File: config.mk
export PLATFORM = ihp-sg13g2
export DESIGN_NAME = i2c_write_engine_flat
export DESIGN_NICKNAME = d
export VERILOG_FILES = /design/src/rtl/i2c_pkg.sv /design/src/rtl/i2c_write_engine_if.sv /design/src/rtl/i2c_quarter_tick.sv /design/src/rtl/i2c_write_engine.sv /design/src/flat_wrapper.sv
export SDC_FILE = /design/constraint.sdc
export NUM_CORES = 1
export LEC_CHECK = 0
export ABC_AREA = 1
export BUFFER_PORTS_ARGS = -buffer_cell sg13g2_buf_2
export CAP_MARGIN = 20
export CORE_ASPECT_RATIO = 0.5
export CORE_MARGIN = 30
export CORE_UTILIZATION = 40
export CTS_BUF_LIST = sg13g2_buf_8 sg13g2_buf_16
export DETAILED_ROUTE_END_ITERATION = 8
export PLACE_DENSITY_LB_ADDON = 0.25
export SYNTH_ARGS = -nofsm -noshare
export SYNTH_HDL_FRONTEND = slang
export SYNTH_SLANG_ARGS = --single-unit
File: constraint.sdc
create_clock -name read_clk -period 2.5 [get_ports read_clk]
set_clock_uncertainty 0.2 [all_clocks]
set_input_delay 0.25 -clock read_clk [delete_from_list [all_inputs] [get_ports read_clk]]
set_output_delay 0.25 -clock read_clk [all_outputs]
set_load 0.02 [all_outputs]
File: src/rtl/i2c_pkg.sv
// Shared types and constants for the I2C write engine.
package i2c_pkg;

  typedef enum logic [2:0] {
    IDLE,
    START,
    ADDR,
    ADDR_ACK,
    LOAD,
    DATA,
    DATA_ACK,
    STOP
  } state_t;

  // Quarter indices within one SCL period
  localparam logic [1:0] Q0 = 2'd0;
  localparam logic [1:0] Q1 = 2'd1;
  localparam logic [1:0] Q2 = 2'd2;
  localparam logic [1:0] Q3 = 2'd3;

  // R/W bit appended to the 7-bit address
  localparam logic WRITE = 1'b0;

  localparam int ADDR_BITS = 8;

  // Bit counter must also cover the 8-bit address byte
  function automatic int bit_cnt_width(input int data_size);
    return (data_size > ADDR_BITS) ? $clog2(data_size) : 3;
  endfunction

endpackage

File: src/rtl/i2c_write_engine_if.sv
// Host/FIFO/bus signal bundle of the I2C write engine.
// master: the engine itself (it is the I2C bus master).
// slave:  everything around it (host, TX FIFO read port, SDA line).
interface i2c_write_engine_if #(
  parameter int DATA_SIZE = 8
);
  logic                 start;
  logic [6:0]           slave_address;
  logic [DATA_SIZE-1:0] fifo_read_data;
  logic                 fifo_read_empty;
  logic                 fifo_read_enable;
  logic                 sda_in;
  logic                 scl_out;
  logic                 sda_out;
  logic                 busy;
  logic                 done;
  logic                 nack_error;

  modport master (
    input  start, slave_address, fifo_read_data, fifo_read_empty, sda_in,
    output fifo_read_enable, scl_out, sda_out, busy, done, nack_error
  );

  modport slave (
    output start, slave_address, fifo_read_data, fifo_read_empty, sda_in,
    input  fifo_read_enable, scl_out, sda_out, busy, done, nack_error
  );
endinterface

File: src/rtl/i2c_quarter_tick.sv
// Prescaler: one-cycle tick every CLK_DIV enabled clocks, held at 0 when cleared.
module i2c_quarter_tick #(
  parameter int CLK_DIV = 4
) (
  input  logic i_clk,
  input  logic i_rst,
  input  logic i_en,
  input  logic i_clr,
  output logic o_tick
);

  localparam int CNT_W = 8;
  localparam logic [CNT_W-1:0] LAST = CNT_W'(CLK_DIV - 1);

  logic [CNT_W-1:0] r_cnt;
  logic             w_tc;

  assign w_tc   = (r_cnt == LAST);
  assign o_tick = i_en && !i_clr && w_tc;

  // Count enabled cycles, wrapping at the terminal count
  always_ff @(posedge i_clk) begin
    if (i_rst || i_clr) begin
      r_cnt <= '0;
    end else if (i_en) begin
      if (w_tc) r_cnt <= '0;
      else      r_cnt <= r_cnt + 1'b1;
    end
  end

endmodule

File: src/rtl/i2c_write_engine.sv
// I2C write-only master: START, address+W, data bytes popped from a TX FIFO, STOP.
//
// state    | meaning
// ---------+-------------------------------------------------------------
// IDLE     | bus released, waiting for start
// START    | 4 quarters: SDA falls at q2 with SCL high, SCL falls at q3
// ADDR     | shift out {slave_address, W}, MSB first, 4 quarters per bit
// ADDR_ACK | SDA released, sample sda_in at end of q2
// LOAD     | one cycle: pop FIFO head into shifter, or STOP if empty
// DATA     | shift out data byte, MSB first
// DATA_ACK | SDA released, sample sda_in at end of q2
// STOP     | SDA low, SCL rises at q1, SDA released at q3, then done
module i2c_write_engine
  import i2c_pkg::*;
#(
  parameter int DATA_SIZE = 8,
  parameter int CLK_DIV   = 4
) (
  input  logic                   read_clk,
  input  logic                   read_reset,
  i2c_write_engine_if.master     bus
);

  localparam int BIT_W = bit_cnt_width(DATA_SIZE);

  state_t               r_state;
  logic [1:0]           r_qtr;
  logic [BIT_W-1:0]     r_bit;
  logic [ADDR_BITS-1:0] r_addr;
  logic [DATA_SIZE-1:0] r_shift;
  logic                 r_ack_bit;
  logic                 r_scl;
  logic                 r_sda;
  logic                 r_busy;
  logic                 r_done;
  logic                 r_nack;
  logic                 r_fifo_re;

  logic                 w_tick;
  logic                 w_tick_clr;
  logic [BIT_W-1:0]     w_last_bit;

  assign w_tick_clr = !r_busy;
  assign w_last_bit = (r_state == DATA) ? BIT_W'(DATA_SIZE - 1) : BIT_W'(ADDR_BITS - 1);

  i2c_quarter_tick #(
    .CLK_DIV (CLK_DIV)
  ) u_quarter_tick (
    .i_clk  (read_clk),
    .i_rst  (read_reset),
    .i_en   (r_busy),
    .i_clr  (w_tick_clr),
    .o_tick (w_tick)
  );

  // Sequencer: every tick ends the current quarter and sets the lines for the next one
  always_ff @(posedge read_clk) begin
    if (read_reset) begin
      r_state   <= IDLE;
      r_qtr     <= Q0;
      r_bit     <= '0;
      r_addr    <= '0;
      r_shift   <= '0;
      r_ack_bit <= 1'b0;
      r_scl     <= 1'b1;
      r_sda     <= 1'b1;
      r_busy    <= 1'b0;
      r_done    <= 1'b0;
      r_nack    <= 1'b0;
      r_fifo_re <= 1'b0;
    end else begin
      r_done    <= 1'b0;
      r_fifo_re <= 1'b0;
      case (r_state)
        IDLE: begin
          if (bus.start) begin
            r_addr  <= {bus.slave_address, WRITE};
            r_busy  <= 1'b1;
            r_nack  <= 1'b0;
            r_qtr   <= Q0;
            r_bit   <= '0;
            r_state <= START;
          end
        end

        START: begin
          if (w_tick) begin
            r_qtr <= r_qtr + 2'd1;
            case (r_qtr)
              Q1: r_sda <= 1'b0;
              Q2: r_scl <= 1'b0;
              Q3: begin
                r_sda   <= r_addr[ADDR_BITS-1];
                r_state <= ADDR;
              end
              default: ;
            endcase
          end
        end

        ADDR, DATA: begin
          if (w_tick) begin
            r_qtr <= r_qtr + 2'd1;
            case (r_qtr)
              Q1: r_scl <= 1'b1;
              Q3: begin
                r_scl <= 1'b0;
                if (r_bit == w_last_bit) begin
                  r_bit   <= '0;
                  r_sda   <= 1'b1;
                  r_state <= (r_state == ADDR) ? ADDR_ACK : DATA_ACK;
                end else begin
                  r_bit <= r_bit + 1'b1;
                  if (r_state == ADDR) begin
                    r_addr <= r_addr << 1;
                    r_sda  <= r_addr[ADDR_BITS-2];
                  end else begin
                    r_shift <= r_shift << 1;
                    r_sda   <= r_shift[DATA_SIZE-2];
                  end
                end
              end
              default: ;
            endcase
          end
        end

        ADDR_ACK, DATA_ACK: begin
          if (w_tick) begin
            r_qtr <= r_qtr + 2'd1;
            case (r_qtr)
              Q1: r_scl     <= 1'b1;
              Q2: r_ack_bit <= bus.sda_in;
              Q3: begin
                r_scl <= 1'b0;
                if (r_ack_bit) begin
                  r_nack  <= 1'b1;
                  r_sda   <= 1'b0;
                  r_state <= STOP;
                end else begin
                  r_state <= LOAD;
                end
              end
              default: ;
            endcase
          end
        end

        // Occupies the first cycle of the next q0; CLK_DIV >= 2 keeps a tick out of it
        LOAD: begin
          if (bus.fifo_read_empty) begin
            r_sda   <= 1'b0;
            r_state <= STOP;
          end else begin
            r_shift   <= bus.fifo_read_data;
            r_sda     <= bus.fifo_read_data[DATA_SIZE-1];
            r_fifo_re <= 1'b1;
            r_state   <= DATA;
          end
        end

        STOP: begin
          if (w_tick) begin
            r_qtr <= r_qtr + 2'd1;
            case (r_qtr)
              Q0: r_scl <= 1'b1;
              Q2: r_sda <= 1'b1;
              Q3: begin
                r_done  <= 1'b1;
                r_busy  <= 1'b0;
                r_state <= IDLE;
              end
              default: ;
            endcase
          end
        end

        default: r_state <= IDLE;
      endcase
    end
  end

  assign bus.scl_out          = r_scl;
  assign bus.sda_out          = r_sda;
  assign bus.busy             = r_busy;
  assign bus.done             = r_done;
  assign bus.nack_error       = r_nack;
  assign bus.fifo_read_enable = r_fifo_re;

endmodule

File: src/flat_wrapper.sv
// flat-port wrapper written by rule: the top's interface ports become plain ports
module i2c_write_engine_flat import i2c_pkg::*;
#(
  parameter int DATA_SIZE = 8,
  parameter int CLK_DIV   = 4
)
  (read_clk, read_reset, bus_start, bus_slave_address, bus_fifo_read_data, bus_fifo_read_empty, bus_sda_in, bus_fifo_read_enable, bus_scl_out, bus_sda_out, bus_busy, bus_done, bus_nack_error);
  i2c_write_engine_if #(.DATA_SIZE(DATA_SIZE)) bus_i ();
  input  logic read_clk;
  input  logic read_reset;
  input wire logic [$bits(bus_i.start)-1:0] bus_start;
  input wire logic [$bits(bus_i.slave_address)-1:0] bus_slave_address;
  input wire logic [$bits(bus_i.fifo_read_data)-1:0] bus_fifo_read_data;
  input wire logic [$bits(bus_i.fifo_read_empty)-1:0] bus_fifo_read_empty;
  input wire logic [$bits(bus_i.sda_in)-1:0] bus_sda_in;
  output wire logic [$bits(bus_i.fifo_read_enable)-1:0] bus_fifo_read_enable;
  output wire logic [$bits(bus_i.scl_out)-1:0] bus_scl_out;
  output wire logic [$bits(bus_i.sda_out)-1:0] bus_sda_out;
  output wire logic [$bits(bus_i.busy)-1:0] bus_busy;
  output wire logic [$bits(bus_i.done)-1:0] bus_done;
  output wire logic [$bits(bus_i.nack_error)-1:0] bus_nack_error;
  assign bus_i.start = bus_start;
  assign bus_i.slave_address = bus_slave_address;
  assign bus_i.fifo_read_data = bus_fifo_read_data;
  assign bus_i.fifo_read_empty = bus_fifo_read_empty;
  assign bus_i.sda_in = bus_sda_in;
  assign bus_fifo_read_enable = bus_i.fifo_read_enable;
  assign bus_scl_out = bus_i.scl_out;
  assign bus_sda_out = bus_i.sda_out;
  assign bus_busy = bus_i.busy;
  assign bus_done = bus_i.done;
  assign bus_nack_error = bus_i.nack_error;
  i2c_write_engine #(.DATA_SIZE(DATA_SIZE), .CLK_DIV(CLK_DIV)) u_core (.read_clk(read_clk), .read_reset(read_reset), .bus(bus_i));
endmodule
======== Word level (Yosys, flattened, before mapping) ========
Index checks and enable logic that the tools add are counted.
word-level totals
  bits in registers ....................... 38
  bits of input ports ..................... 20
  output and inout bits ................... 6
  logic and storage cells ................. 147
operators by class
  $add $sub $neg .......................... 3
  equality and inequality tests ........... 34
  multiplexer cells ....................... 66
  bitwise logic cells ..................... 3
  reduce and logical (&&, ||, !) cells .... 28
operator list
  operator               count
  $mux W8                6
  $mux W3                15
  $mux W7                5
  $mux W1                25
  $ne A2 B1 Y1 const B   11
  $reduce_and A10 Y1     2
  $ne A2 B2 Y1 const B   9
  $pmux W3 S6            1
  $pmux W8 S2            1
  $eq A3 B3 Y1 const B   5
  $pmux W7 S2            1
  $reduce_and A6 Y1      2
  $reduce_bool A2 Y1     5
  $add A8 B1 Y8 const B  1
  $eq A8 B2 Y1 const B   1
  $mux W2                4
  $pmux W1 S2            4
  $reduce_and A4 Y1      2
  $reduce_and A7 Y1      1
  $eq A3 B2 Y1 const B   2
  $ne A3 B1 Y1 const B   2
  $pmux W3 S2            1
  $reduce_and A3 Y1      2
  $reduce_or A2 Y1       3
  20 further kinds       23

======== Logic depth before layout (Yosys ltp) ========
Gate-level depths: netlist of the first run.
  word-level depth ........................ 6
  mapped depth ............................ 11

======== Modules after synthesis ========
A second synthesis of the first run with hierarchy kept.
unflattened totals
  cell total of the unflattened synthesis .. 308
  area total of the unflattened synthesis .. 4207.6 µm²
modules (own cells, without submodules)
  module            instances  cells an instance  area an instance (µm²)  sequential area each (µm²)
  i2c_write_engine  1          261                3485.5                  1420.7
  i2c_quarter_tick  1          47                 722.1                   391.9

======== Least setup slack after synthesis of the first run ========
OpenSTA, ideal clock, no wires.
  path type ............................... reg-to-reg
  start point ............................. register u_core.r_busy, in the netlist u_core.bus.busy
  end point ............................... register u_core.r_addr[6]
  arrival ................................. 1000 ps
  setup slack ............................. 1181 ps
  cell stages (with the launch flop) ...... 11
  path through ............................ dfrbpq_1 -> inv_2 -> nor2_1 -> nand2_1 -> nor3_2 -> nand2_1 -> nand2_2 -> nand3_1 -> inv_2 -> nor2_1 -> nor2_2
on the way
  longest elaborated chain between the ends .. 3
ends and longest elaborated chain
  what                         line                     text
  start, declared              i2c_write_engine.sv:34   logic r_busy;
  start signal, assigned       i2c_write_engine.sv:67   r_busy <= 1'b0;
  start signal, assigned       i2c_write_engine.sv:78   r_busy <= 1'b1;
  start signal, assigned       i2c_write_engine.sv:170  r_busy <= 1'b0;
  $logic_and A1 B1 Y1          i2c_quarter_tick.sv:19   assign o_tick = i_en && !i_clr && w_tc;
  $ne A2 B2 Y1 (no line)       -
  $reduce_and A6 Y1 (no line)  -
  end signal, assigned         i2c_write_engine.sv:77   r_addr <= {bus.slave_address, WRITE};
  end signal, assigned         i2c_write_engine.sv:115  r_addr <= r_addr << 1;
  end, declared                i2c_write_engine.sv:29   logic [ADDR_BITS-1:0] r_addr;
Every way passes these cells.
A chain may end at the register's enable or synchronous reset.

======== Final worst setup path of the first run ========
  start point ............................. register u_core.r_state[2]
  end point ............................... register u_core.r_shift[3]
on the way
  longest elaborated chain between the ends .. 4
ends and longest elaborated chain
  what                                                 line                     text
  start, declared                                      i2c_write_engine.sv:26   state_t r_state;
  start signal, assigned                               i2c_write_engine.sv:111  r_state <= (r_state == ADDR) ? ADDR_ACK : DATA_ACK;
  $eq A3 B2 Y1 / $eq A3 B3 Y1 (equally long branches)  -
  $reduce_or A2 Y1                                     i2c_write_engine.sv:74   case (r_state)
  $ne A2 B2 Y1 (no line) (tied with other cells)       -
  $reduce_and A6 Y1 (no line)                          -
  end signal, assigned                                 i2c_write_engine.sv:118  r_shift <= r_shift << 1;
  end signal, assigned                                 i2c_write_engine.sv:155  r_shift <= bus.fifo_read_data;
  end, declared                                        i2c_write_engine.sv:30   logic [DATA_SIZE-1:0] r_shift;
Several ways; a longest one is shown, not always the timed one.

==> results of run 1 <==
worst max-delay path: cells and delay by family, from the launching register on:
kind | cells | cell delay (ns)
AND/OR/NAND/NOR | 6 | 0.66
buffers and inverters | 2 | 0.35
flip-flops | 1 | 0.24
AO/OA/AOI/OAI | 2 | 0.14
logic make-up after synthesis:
logic type             count (synthesis)
AND/OR/NAND/NOR                      165
other                                  1
buffers and inverters                 36
AO/OA/AOI/OAI                         55
XOR/XNOR                               1
flip-flops                            37
sequential cells by signal, summed over array words and instances, names as in the netlist:
signal,count
u_core.u_quarter_tick.r_cnt,8
u_core.bus.fifo_read_enable,1
u_core.r_state,3
u_core.bus.sda_out,1
u_core.bus.done,1
u_core.r_qtr,2
u_core.r_addr,7
u_core.r_bit,3
u_core.r_ack_bit,1
u_core.bus.busy,1
u_core.r_shift,7
u_core.bus.nack_error,1
u_core.bus.scl_out,1
through the flow:
stage                     utilization  worst slack [ns]  area, sq um  total power [mW]
after floorplan                     -              1.18         4250              1.31
after global placement          0.468             0.818         4480              1.42
after detailed placement        0.468             0.787         4480              1.43
after CTS                       0.492             0.781         4710              1.86
after global routing            0.492             0.635         4710              1.95
final                           0.492             0.773         4710              1.85
metal layers:
| layer | wire [um] | share of wire |
|---|---|---|
| Metal4 | 41 | 0.0056 |
| Metal2 | 4000 | 0.54 |
| Metal5 | 0 | 0 |
| Metal3 | 3300 | 0.45 |
final cells by class:
cell class / count / area [sq um]
inverter: 29 / 169
tie: 37 / 269
multi-input combinational: 221 / 1930
fill: 580 / 4860
sequential: 37 / 1810
clock buffer: 9 / 212
clock inverter: 3 / 16.3
timing repair buffer: 35 / 299
path summary, 6_finish.rpt:
kind	endpoint	slack [ns]	depth (start not counted)
min reg2reg	u_core.u_quarter_tick.r_cnt[0]	0.08	1
max	u_core.r_shift[3]	0.77	10
max reg2reg	u_core.r_shift[3]	0.77	10
min	u_core.bus.fifo_read_enable	0.03	2
power groups by stage:
stage	registers [mW]	clock network (mW)	logic (mW)
final	0.969	0.426	0.452
after global routing	0.975	0.464	0.507
after CTS	0.969	0.440	0.452
after detailed placement	0.975	0	0.451
after global placement	0.976	0	0.441
after floorplan	0.977	0	0.333
layout by cell type (no fill, tap or decap), types with 8 or more instances in the layout:
master,count
nor2_1,50
nand2_1,40
dfrbpq_1,37
tiehi,37
a21oi_1,34
inv_1,28
buf_2,25
o21ai_1,19
nor2b_1,16
nor3_1,13
nor2_2,12
nand3_1,12
buf_1,10
nand2_2,9
buf_8,9
nand4_1,8
==> results by group, run 1 <==
Floorplanning
  – I/O pin count: 26
  – Total core area: about 9600 sq um
  – Die Y: 131 um
  – Die W: a little over 200 um
  – Core Rows: 18
  – Initial Util: 0.417
  – Die area: ~26,000 sq um
  – TAP cells: 0

Final layout
  – Share of post-route cells with drive strength above 1: 0.170
  – Final Non-Filler Cells: about 370
  – Layout Nets: 390
  – P&R area growth vs syn: 17.9%
  – N_diodes: 0

Synth
  – Complex-gate fraction of the synthesized area: 0.128
  – Syn_area_per_cell: 13.5 sq um
  – Syn Std Cell Area: about 4000 sq um
  – Largest family of logic cells by synthesized area: simple AND/OR/NAND/NOR gates
  – Post-synth cell types: 25
  – Synth cell count leaders: nor2_1, nand2_1, dfrbpq_1
  – Post-synth top area cell: dfrbpq_1
  – Count leader, synth: nor2_1
  – Sequential share of the synthesized area: 0.454
  – XOR/XNOR Fraction of Synth Area: 0.00363
  – Post-synthesis cell count: 295
  – Yosys warns: 1
  – Mux cell area share after synthesis: 0
  – Top post-synthesis cells by area: dfrbpq_1, nor2_1, a21oi_1
  – Post-synthesis simple-gate area fraction: 0.352
  – Top_reg_cell synth: dfrbpq_1
  – Synth top area share: 0.454
  – Flops & latches, synth: 37

Power and ir drop
  – Pint: approximately 1.3 mW
  – Net Sw Power: a little over 0.5 mW
  – Power density cells: around 390 nW/um^2
  – Reg power frac: 0.525
  – Max VDD drop: 0.00629 V
  – Switching fraction of total power: 0.273
  – LEAKAGE: about 320 nW
  – Combinational share of power: 0.245
  – Clk pwr share: 0.231

Routing
  – Drt pass-1 iters: 4
  – Vias per cell: roughly 5.4
  – 1st-iter DRT viols: about 120
  – Post-DRT Antenna Nets: 0
  – Routed WL per cell: ~20 um
  – Vias: roughly 2,000
  – Residual DRC: 0
  – DRT Wirelength: about 7300 um

Setup path
  – Worst-path fanout max: 8
  – Startpoint Class: flop
  – Critical path's largest stage delay: roughly 0.24 ns
  – FF-to-FF Start: u_core.r_state[2]
  – Arr. time, crit path: around 1.6 ns
  – CP required: ~2.4 ns
  – Crit path kind: flop to flop
  – Slowest cell on crit path: dfrbpq_1
  – CP startpoint: u_core.r_state[2]
  – CP cell instances: buf_1 -> nand3_1 -> nand2_2 -> nand2_1 -> a21oi_1 -> nand2_2 -> buf_1 -> nor2_1 -> a21oi_1 -> nor2_1
  – CP endpoint kind: flop

Timing
  – Fmax: 0.579 GHz
  – Total negative slack: 0 ns
  – Count of pins over their slew limit: 0
  – Relative slew slack: 0.901
  – Worst-margin pin slew: about 0.25 ns
  – Period utilization: 0.691
  – RSZ-0062 raised after global routing: no
  – Hold Vio Cnt, Final: 0
  – Final setup fails: 0
  – WHS: approximately 0.030 ns
  – Max-fanout violation count: 0
  – Tmin final: about 1.7 ns

Clock network
  – Worst-Skew Late Latency: roughly 0.17 ns
  – H-tree levels: 3
  – CTS tree: done
  – Sink Count: 37
  – CTS max path bufs: 2
  – CTS Hold Bufs: 0
  – Cts repair resizes: 0
  – CTS Root Cell: buf_8
  – Clock-pin slew on the worst setup and hold paths: about 0.030 ns
  – Cts bufs inserted: 9
  – Post-CTS setup buffers: 0

Min path
  – Worst hold path type: primary input to flop
  – Hold_sp: bus_fifo_read_empty

GRT
  – Initial antenna violation count: 0
  – GRT Total Usage: 0.0389
  – GR Util Metal2: 0.0921
  – Vias in the first global route: roughly 2,100
  – Largest net degree at the start of global routing: 9
  – GRT Residual Overflow: 0
  – First-pass GRT wire length: between 10,000 and 15,000 um
  – Most Used Layer, Global Route: Metal2
  – GRT Metal3 Usage: 0.0657
  – Metal4 usage: 0

Placed design
  – DP Wirelength: about 5900 um
  – Placed instance count: ~360
  – I/O Buffers: 25
  – Routability congestion estimate: just under 0.5

Outcome
  – Run status: completed

Run
  – Max-Cap Viols: 0
No activity file was read; power rests on OpenSTA's default activity.
==> run 2: changes to the inputs <==
ABC_AREA = 0   (was 1)
clock period = 1.4 ns   (was 2.5 ns; I/O delays follow)
==> results by group, run 2 <==
Outcome
  – Run status: finished, violations left
  – Failing checks: setup timing

Power and ir drop
  – Power density cells: 602 nW/um^2 (+53%)
  – LEAKAGE: 333 nW (+3.7%)
  – Max VDD drop: 0.00707 V (+13%)

Timing
  – Relative slew slack: 0.906 (+0.00503)
  – Count of pins over their slew limit: 0 (unchanged)
  – RSZ-0062 raised after global routing: yes
  – Hold Vio Cnt, Final: 0 (unchanged)
  – Max-fanout violation count: 0 (unchanged)
  – Worst-margin pin slew: 0.236 ns (-0.0126 ns)
  – Worst setup margin: -0.000739 ns (-0.774 ns)
  – Final setup fails: 1 (+1)
  – Tmin final: 1.40 ns (-0.326 ns)
  – Period utilization: 1.00 (+0.310)
  – Fmax: 0.714 GHz (+23%)

Setup path
  – Critical path's largest stage delay: 0.18 ns (-0.06 ns)
  – Crit path kind: flop to flop
  – CP cell instances: nor4_2 -> buf_2 -> buf_2 -> a21oi_2 -> nor4_2 -> buf_2 -> and4_1 -> or3_1
  – FF-to-FF Start: u_core.u_quarter_tick.r_cnt[7]
  – Arr. time, crit path: 1.26 ns (-0.31 ns)
  – CP startpoint: u_core.u_quarter_tick.r_cnt[7]
  – CP top delay family: simple AND/OR/NAND/NOR gates
  – CP required: 1.26 ns (-1.09 ns)
  – CP endpoint kind: flop
  – Startpoint Class: flop
  – Top cell by count, worst path: buf_2
  – Worst-path fanout max: 2 (-6)
  – Slowest cell on crit path: dfrbpq_2
  – Worst Path Buf+Inv: 3 (+1)

Final layout
  – N_diodes: 0 (unchanged)
  – Commonest cells after routing, fill and taps aside: buf_1, buf_2, tiehi
  – Max FFs per register: 8 (unchanged)
  – Final Non-Filler Cells: 415 (+12%)
  – Share of post-route cells with drive strength above 1: 0.210 (+0.0398)
  – Reg with most FFs: u_core.u_quarter_tick.r_cnt
  – P&R area growth vs syn: 31.9%
  – Most common cell after layout, fill and taps aside: buf_1
  – Fill cell count: 598 (+3.1%)
  – Top flop regs: u_core.u_quarter_tick.r_cnt x8, u_core.r_addr x7, u_core.r_shift x7
  – Finished Cell Area: 5620 sq um (+19%)
  – Layout Nets: 434 (+11%)

GRT
  – Initial antenna violation count: 0 (unchanged)
  – Largest net degree at the start of global routing: 9 (unchanged)
  – Vias in the first global route: 2,362 (+15%)
  – GRT Total Usage: 0.0443 (+0.00541)
  – First-pass GRT wire length: 14,200 um (+20%)
  – GRT Residual Overflow: 0 (unchanged)

Routing
  – Residual DRC: 0 (unchanged)
  – Post-DRT Antenna Nets: 0 (unchanged)
  – Routed WL per cell: 21.6 um (+9.1%)
  – Routed wl Metal4: 217 um (+430%)
  – Metal3 wire len: 4020 um (+22%)
  – Metal2 wire length: 4720 um (+18%)
  – DRT Wirelength: 8960 um (+22%)
  – Vias per cell: 5.64 (+4.0%)
  – Drt pass-1 iters: 4 (unchanged)
  – 1st-iter DRT viols: 125 (+8.7%)
  – DR top layer: Metal4
  – Vias: 2,339 (+16%)

Floorplanning
  – Die Y: 133 um (+1.8%)
  – Core Rows: 19 (+1)
  – Die area: 27,400 sq um (+4.2%)
  – Initial Util: 0.408 (-0.00913)
  – I/O pin count: 26 (unchanged)
  – Die W: 206 um (+2.3%)
  – Total core area: 10,400 sq um (+9.2%)
  – TAP cells: 0 (unchanged)

Synth
  – Synth top area share: 0.425 (-0.0288)
  – Sequential share of the synthesized area: 0.425 (-0.0288)
  – Yosys warns: 1 (unchanged)
  – Top_reg_cell synth: dfrbpq_1
  – Syn_area_per_cell: 14.9 sq um (+10%)
  – Flops & latches, synth: 37 (unchanged)
  – Count leader, synth: dfrbpq_1
  – Post-synth top area cell: dfrbpq_1
  – Post-synth cell types: 32 (+28%)
  – Syn Std Cell Area: 4260 sq um (+6.8%)
  – Post-synthesis cell count: 286 (-3.1%)
  – Synth cell count leaders: dfrbpq_1, a21oi_1, nand2_1
  – Top post-synthesis cells by area: dfrbpq_1, a21oi_1, nand2_1

Min path
  – Worst hold path type: primary input to flop
  – Hold_sp: read_reset

Placed design
  – I/O Buffers: 25 (unchanged)
  – DP Wirelength: 6820 um (+15%)
  – Placed instance count: 390 (+8.6%)
  – Area after DPL: 5120 sq um (+14%)
  – Routability congestion estimate: 0.481 (-1.1%)

Clock network
  – Worst-Skew Late Latency: 0.18 ns (about the same)
  – Sink Count: 37 (unchanged)
  – CTS tree: done
  – CTS max path bufs: 2 (unchanged)
  – H-tree levels: 3 (unchanged)
  – Clock-pin slew on the worst setup and hold paths: 0.03 ns (about the same)
  – CTS Root Cell: buf_8
  – Cts bufs inserted: 9 (unchanged)

Run
  – Max-Cap Viols: 0 (unchanged)
==> run 2: what timing repair did <==
action                     in CTS  in global routing
cloned                          0                  0
hold buffers                    3                  0
hold endpoints to repair        3                  0
gates resized for setup         8                 27
setup buffers                   0                 10
setup endpoints to repair      15                 26
pin swaps                       4                 27
==> run 2: through the flow <==
stage / hold slack (ns) / setup WS, ns / total power [mW] / TNS, ns / util
finish: 0.0261 / -0.000739 / 3.38 / -0.000739 / 0.538
global route: 0.0313 / -0.0883 / 3.54 / -1.00 / 0.538
CTS: 0.0160 / 0.000123 / 3.32 / 0 / 0.520
detailed placement: 0.0825 / -0.0527 / 2.50 / -0.387 / 0.491
global placement: 0.0800 / -0.0192 / 2.47 / -0.0908 / 0.491
floorplan: -0.00186 / 0.00459 / 2.14 / 0 / -
==> run 2: area by class of cell <==
type                            count  area [sq um]  share of cell area
Multi-Input combinational cell    219          2300               0.409
Sequential cell                    37          1820               0.324
Timing Repair Buffer              103           965               0.172
Tie cell                           37           269              0.0478
Clock buffer                        9           212              0.0378
Inverter                            7          38.1             0.00678
Clock inverter                      3          16.3             0.00290
==> run 2: routing by layer <==
layer / GRT usage / vias up
Metal5: 0 / -
Metal4: 0.00129 / 0
Metal3: 0.0773 / 56
Metal2: 0.101 / 1033
Metal1: - / 1250
==> run 2: power breakdown <==
part           internal, mW  switching, mW
Combinational         0.497          0.518
Sequential             1.55         0.0351
Clock                 0.478          0.301
==> run 2: worst paths after layout <==
kind                            slack [ns]  cells after the start                     to
worst min register to register        0.09                      2  u_core.bus.nack_error
worst max register to register     -0.0007                      8     u_core.bus.sda_out
worst max-delay path               -0.0007                      8     u_core.bus.sda_out
worst min-delay path                  0.03                      3        u_core.r_bit[2]
==> run 2: cell families (layout without fill, tap and decap cells) <==
kind of cell	count (synthesis)	in the layout	share of synthesized area
buffers and inverters	29	122	0.0545
xor gates and xnor gates	8	8	0.0272
AOI/OAI and AO/OA	68	68	0.159
muxes	9	9	0.0383
other	1	37	0.00170
DFF	37	37	0.425
and+or+nand+nor	134	134	0.294
==> run 2: worst reg2reg max path: stages, from the launching register on <==
cell	delay, ns
dfrbpq_2	0.18
nor4_2	0.16
buf_2	0.12
buf_2	0.07
a21oi_2	0.05
nor4_2	0.17
buf_2	0.12
and4_1	0.13
or3_1	0.08
==> run 3: changes to the inputs <==
CORE_UTILIZATION = 45   (was 40)
PLACE_DENSITY = 0.67   (was not set)
PLACE_DENSITY_LB_ADDON = not set   (was 0.25)
==> results by group, run 3 (synthesis gave the netlist of run 2 again) <==
Setup path
  – CP cell instances: nor4_2 -> buf_2 -> nand4_1 -> buf_2 -> o21ai_1 -> buf_2 -> nand4_1 -> nand4_1
  – CP endpoint kind: flop
  – Worst Path Buf+Inv: 3 (unchanged)
  – Critical path's largest stage delay: 0.18 ns (about the same)
  – Startpoint Class: flop
  – CP top delay family: simple AND/OR/NAND/NOR gates
  – CP required: 1.25 ns (about the same)
  – Worst-path fanout max: 4 (+2)
  – Slowest cell on crit path: dfrbpq_2
  – Crit path kind: flop to flop
  – Arr. time, crit path: 1.26 ns (about the same)

Timing
  – Tmin final: 1.41 ns (+0.0112 ns)
  – Fmax: 0.708 GHz (-0.79%)
  – Max-fanout violation count: 0 (unchanged)
  – WHS: 0.0299 ns (+0.00378 ns)
  – Worst setup margin: -0.0119 ns (-0.0112 ns)
  – Final setup fails: 1 (unchanged)
  – RSZ-0062 raised after global routing: yes
  – Period utilization: 1.01 (+0.00800)
  – Relative slew slack: 0.912 (+0.00569)
  – Hold Vio Cnt, Final: 0 (unchanged)
  – Count of pins over their slew limit: 0 (unchanged)
  – Worst-margin pin slew: 0.222 ns (-0.0143 ns)

Clock network
  – CTS Root Cell: buf_8
  – Cts bufs inserted: 9 (unchanged)
  – Sink Count: 37 (unchanged)
  – Worst-Skew Late Latency: 0.17 ns (about the same)
  – CTS tree: done
  – CTS max path bufs: 2 (unchanged)
  – H-tree levels: 3 (unchanged)
  – Clock-pin slew on the worst setup and hold paths: 0.03 ns (about the same)

Routing
  – Vias: 2,332 (-0.30%)
  – Post-DRT Antenna Nets: 0 (unchanged)
  – Drt pass-1 iters: 4 (unchanged)
  – Vias per cell: 5.66 (+0.43%)
  – Residual DRC: 0 (unchanged)
  – Routed WL per cell: 21.3 um (-1.5%)
  – 1st-iter DRT viols: 119 (-4.8%)
  – DRT Wirelength: 8760 um (-2.2%)

Outcome
  – Failing checks: setup timing
  – Run status: finished, violations left

GRT
  – GRT Total Usage: 0.0467 (+0.00246)
  – First-pass GRT wire length: 14,000 um (-1.4%)
  – GRT Residual Overflow: 0 (unchanged)
  – Vias in the first global route: 2,389 (+1.1%)
  – Initial antenna violation count: 0 (unchanged)
  – Largest net degree at the start of global routing: 9 (unchanged)

Power and ir drop
  – LEAKAGE: 263 nW (-21%)
  – Max VDD drop: 0.00931 V (+32%)
  – Power density cells: 597 nW/um^2 (-0.74%)

Floorplanning
  – Die W: 198 um (-4.1%)
  – Initial Util: 0.456 (+0.0483)
  – Die Y: 129 um (-3.1%)
  – Die area: 25,500 sq um (-7.1%)
  – TAP cells: 0 (unchanged)
  – I/O pin count: 26 (unchanged)
  – Core Rows: 18 (-1)
  – Total core area: 9340 sq um (-11%)

Final layout
  – Most common cell after layout, fill and taps aside: buf_1
  – Reg with most FFs: u_core.u_quarter_tick.r_cnt
  – Top flop regs: u_core.u_quarter_tick.r_cnt x8, u_core.r_addr x7, u_core.r_shift x7
  – Layout Nets: 431 (-0.69%)
  – Finished Cell Area: 5600 sq um (-0.39%)
  – Max FFs per register: 8 (unchanged)
  – Commonest cells after routing, fill and taps aside: buf_1, buf_2, tiehi
  – P&R area growth vs syn: 31.4%
  – Share of post-route cells with drive strength above 1: 0.194 (-0.0155)
  – Final core occ: 0.600 (+0.0613)
  – Fill cell count: 513 (-14%)
  – N_diodes: 0 (unchanged)
  – Final Non-Filler Cells: 412 (-0.72%)

Placed design
  – Routability congestion estimate: 0.482 (+0.37%)
  – Area after DPL: 5070 sq um (-1.0%)
  – DP Wirelength: 6700 um (-1.9%)
  – Dpl ws: -0.0482 ns (+0.00445 ns)
  – I/O Buffers: 25 (unchanged)
  – Placed instance count: 386 (-1.0%)

Min path
  – Worst hold path type: primary input to flop

Run
  – Max-Cap Viols: 0 (unchanged)
==> run 3: area by class of cell <==
cell class,instances,area (sq um),area share
Clock buffer,9,212,0.0379
Sequential cell,37,1820,0.325
Timing Repair Buffer,100,958,0.171
Inverter,7,38.1,0.00680
Tie cell,37,269,0.0479
Multi-Input combinational cell,219,2290,0.408
Clock inverter,3,16.3,0.00292
==> run 3: worst register-to-register path, stage by stage, from the launching register on <==
cell,delay (ns)
dfrbpq_2,0.18
nor4_2,0.15
buf_2,0.11
nand4_1,0.10
buf_2,0.13
o21ai_1,0.11
buf_2,0.12
nand4_1,0.12
nand4_1,0.07
==> run 3: what timing repair did <==
| item | 4_1_cts | 5_1_grt |
|---|---|---|
| resized for setup | 16 | 23 |
| endpoints found under the setup margin | 17 | 25 |
| pin swaps | 12 | 17 |
| hold buffers | 4 | 0 |
| endpoints found under the hold margin | 5 | 0 |
| setup buffers | 2 | 9 |
==> run 3: report_power, final <==
| part | internal, mW | switching (mW) | total, mW |
|---|---|---|---|
| Clock | 0.478 | 0.291 | 0.769 |
| Combinational | 0.475 | 0.494 | 0.969 |
| Sequential | 1.56 | 0.0523 | 1.61 |
==> run 3: path summary, 6_finish.rpt <==
| kind | startpoint | endpoint | slack [ns] | cells after the start |
|---|---|---|---|---|
| setup reg to reg | u_core.u_quarter_tick.r_cnt[7] | u_core.r_state[0] | -0.01 | 8 |
| hold reg to reg | u_core.bus.nack_error | u_core.bus.nack_error | 0.09 | 2 |
| setup / recovery | u_core.u_quarter_tick.r_cnt[7] | u_core.r_state[0] | -0.01 | 8 |
| hold / removal | bus_sda_in | u_core.r_ack_bit | 0.03 | 3 |
==> run 3: stage by stage <==
stage / TNS (ns) / power [mW]
after floorplan: 0 / 2.14
after global placement: -0.205 / 2.41
after detailed placement: -0.453 / 2.42
after CTS: -0.000839 / 3.24
after global routing: -0.952 / 3.50
final: -0.0119 / 3.35
==> run 3: metal layers <==
layer / global-route usage / routed length (um) / vias up
Metal4: 0 / 130 / 0
Metal2: 0.112 / 4650 / 1037
Metal1: - / - / 1251
Metal5: 0 / 0 / -
Metal3: 0.0791 / 3970 / 44
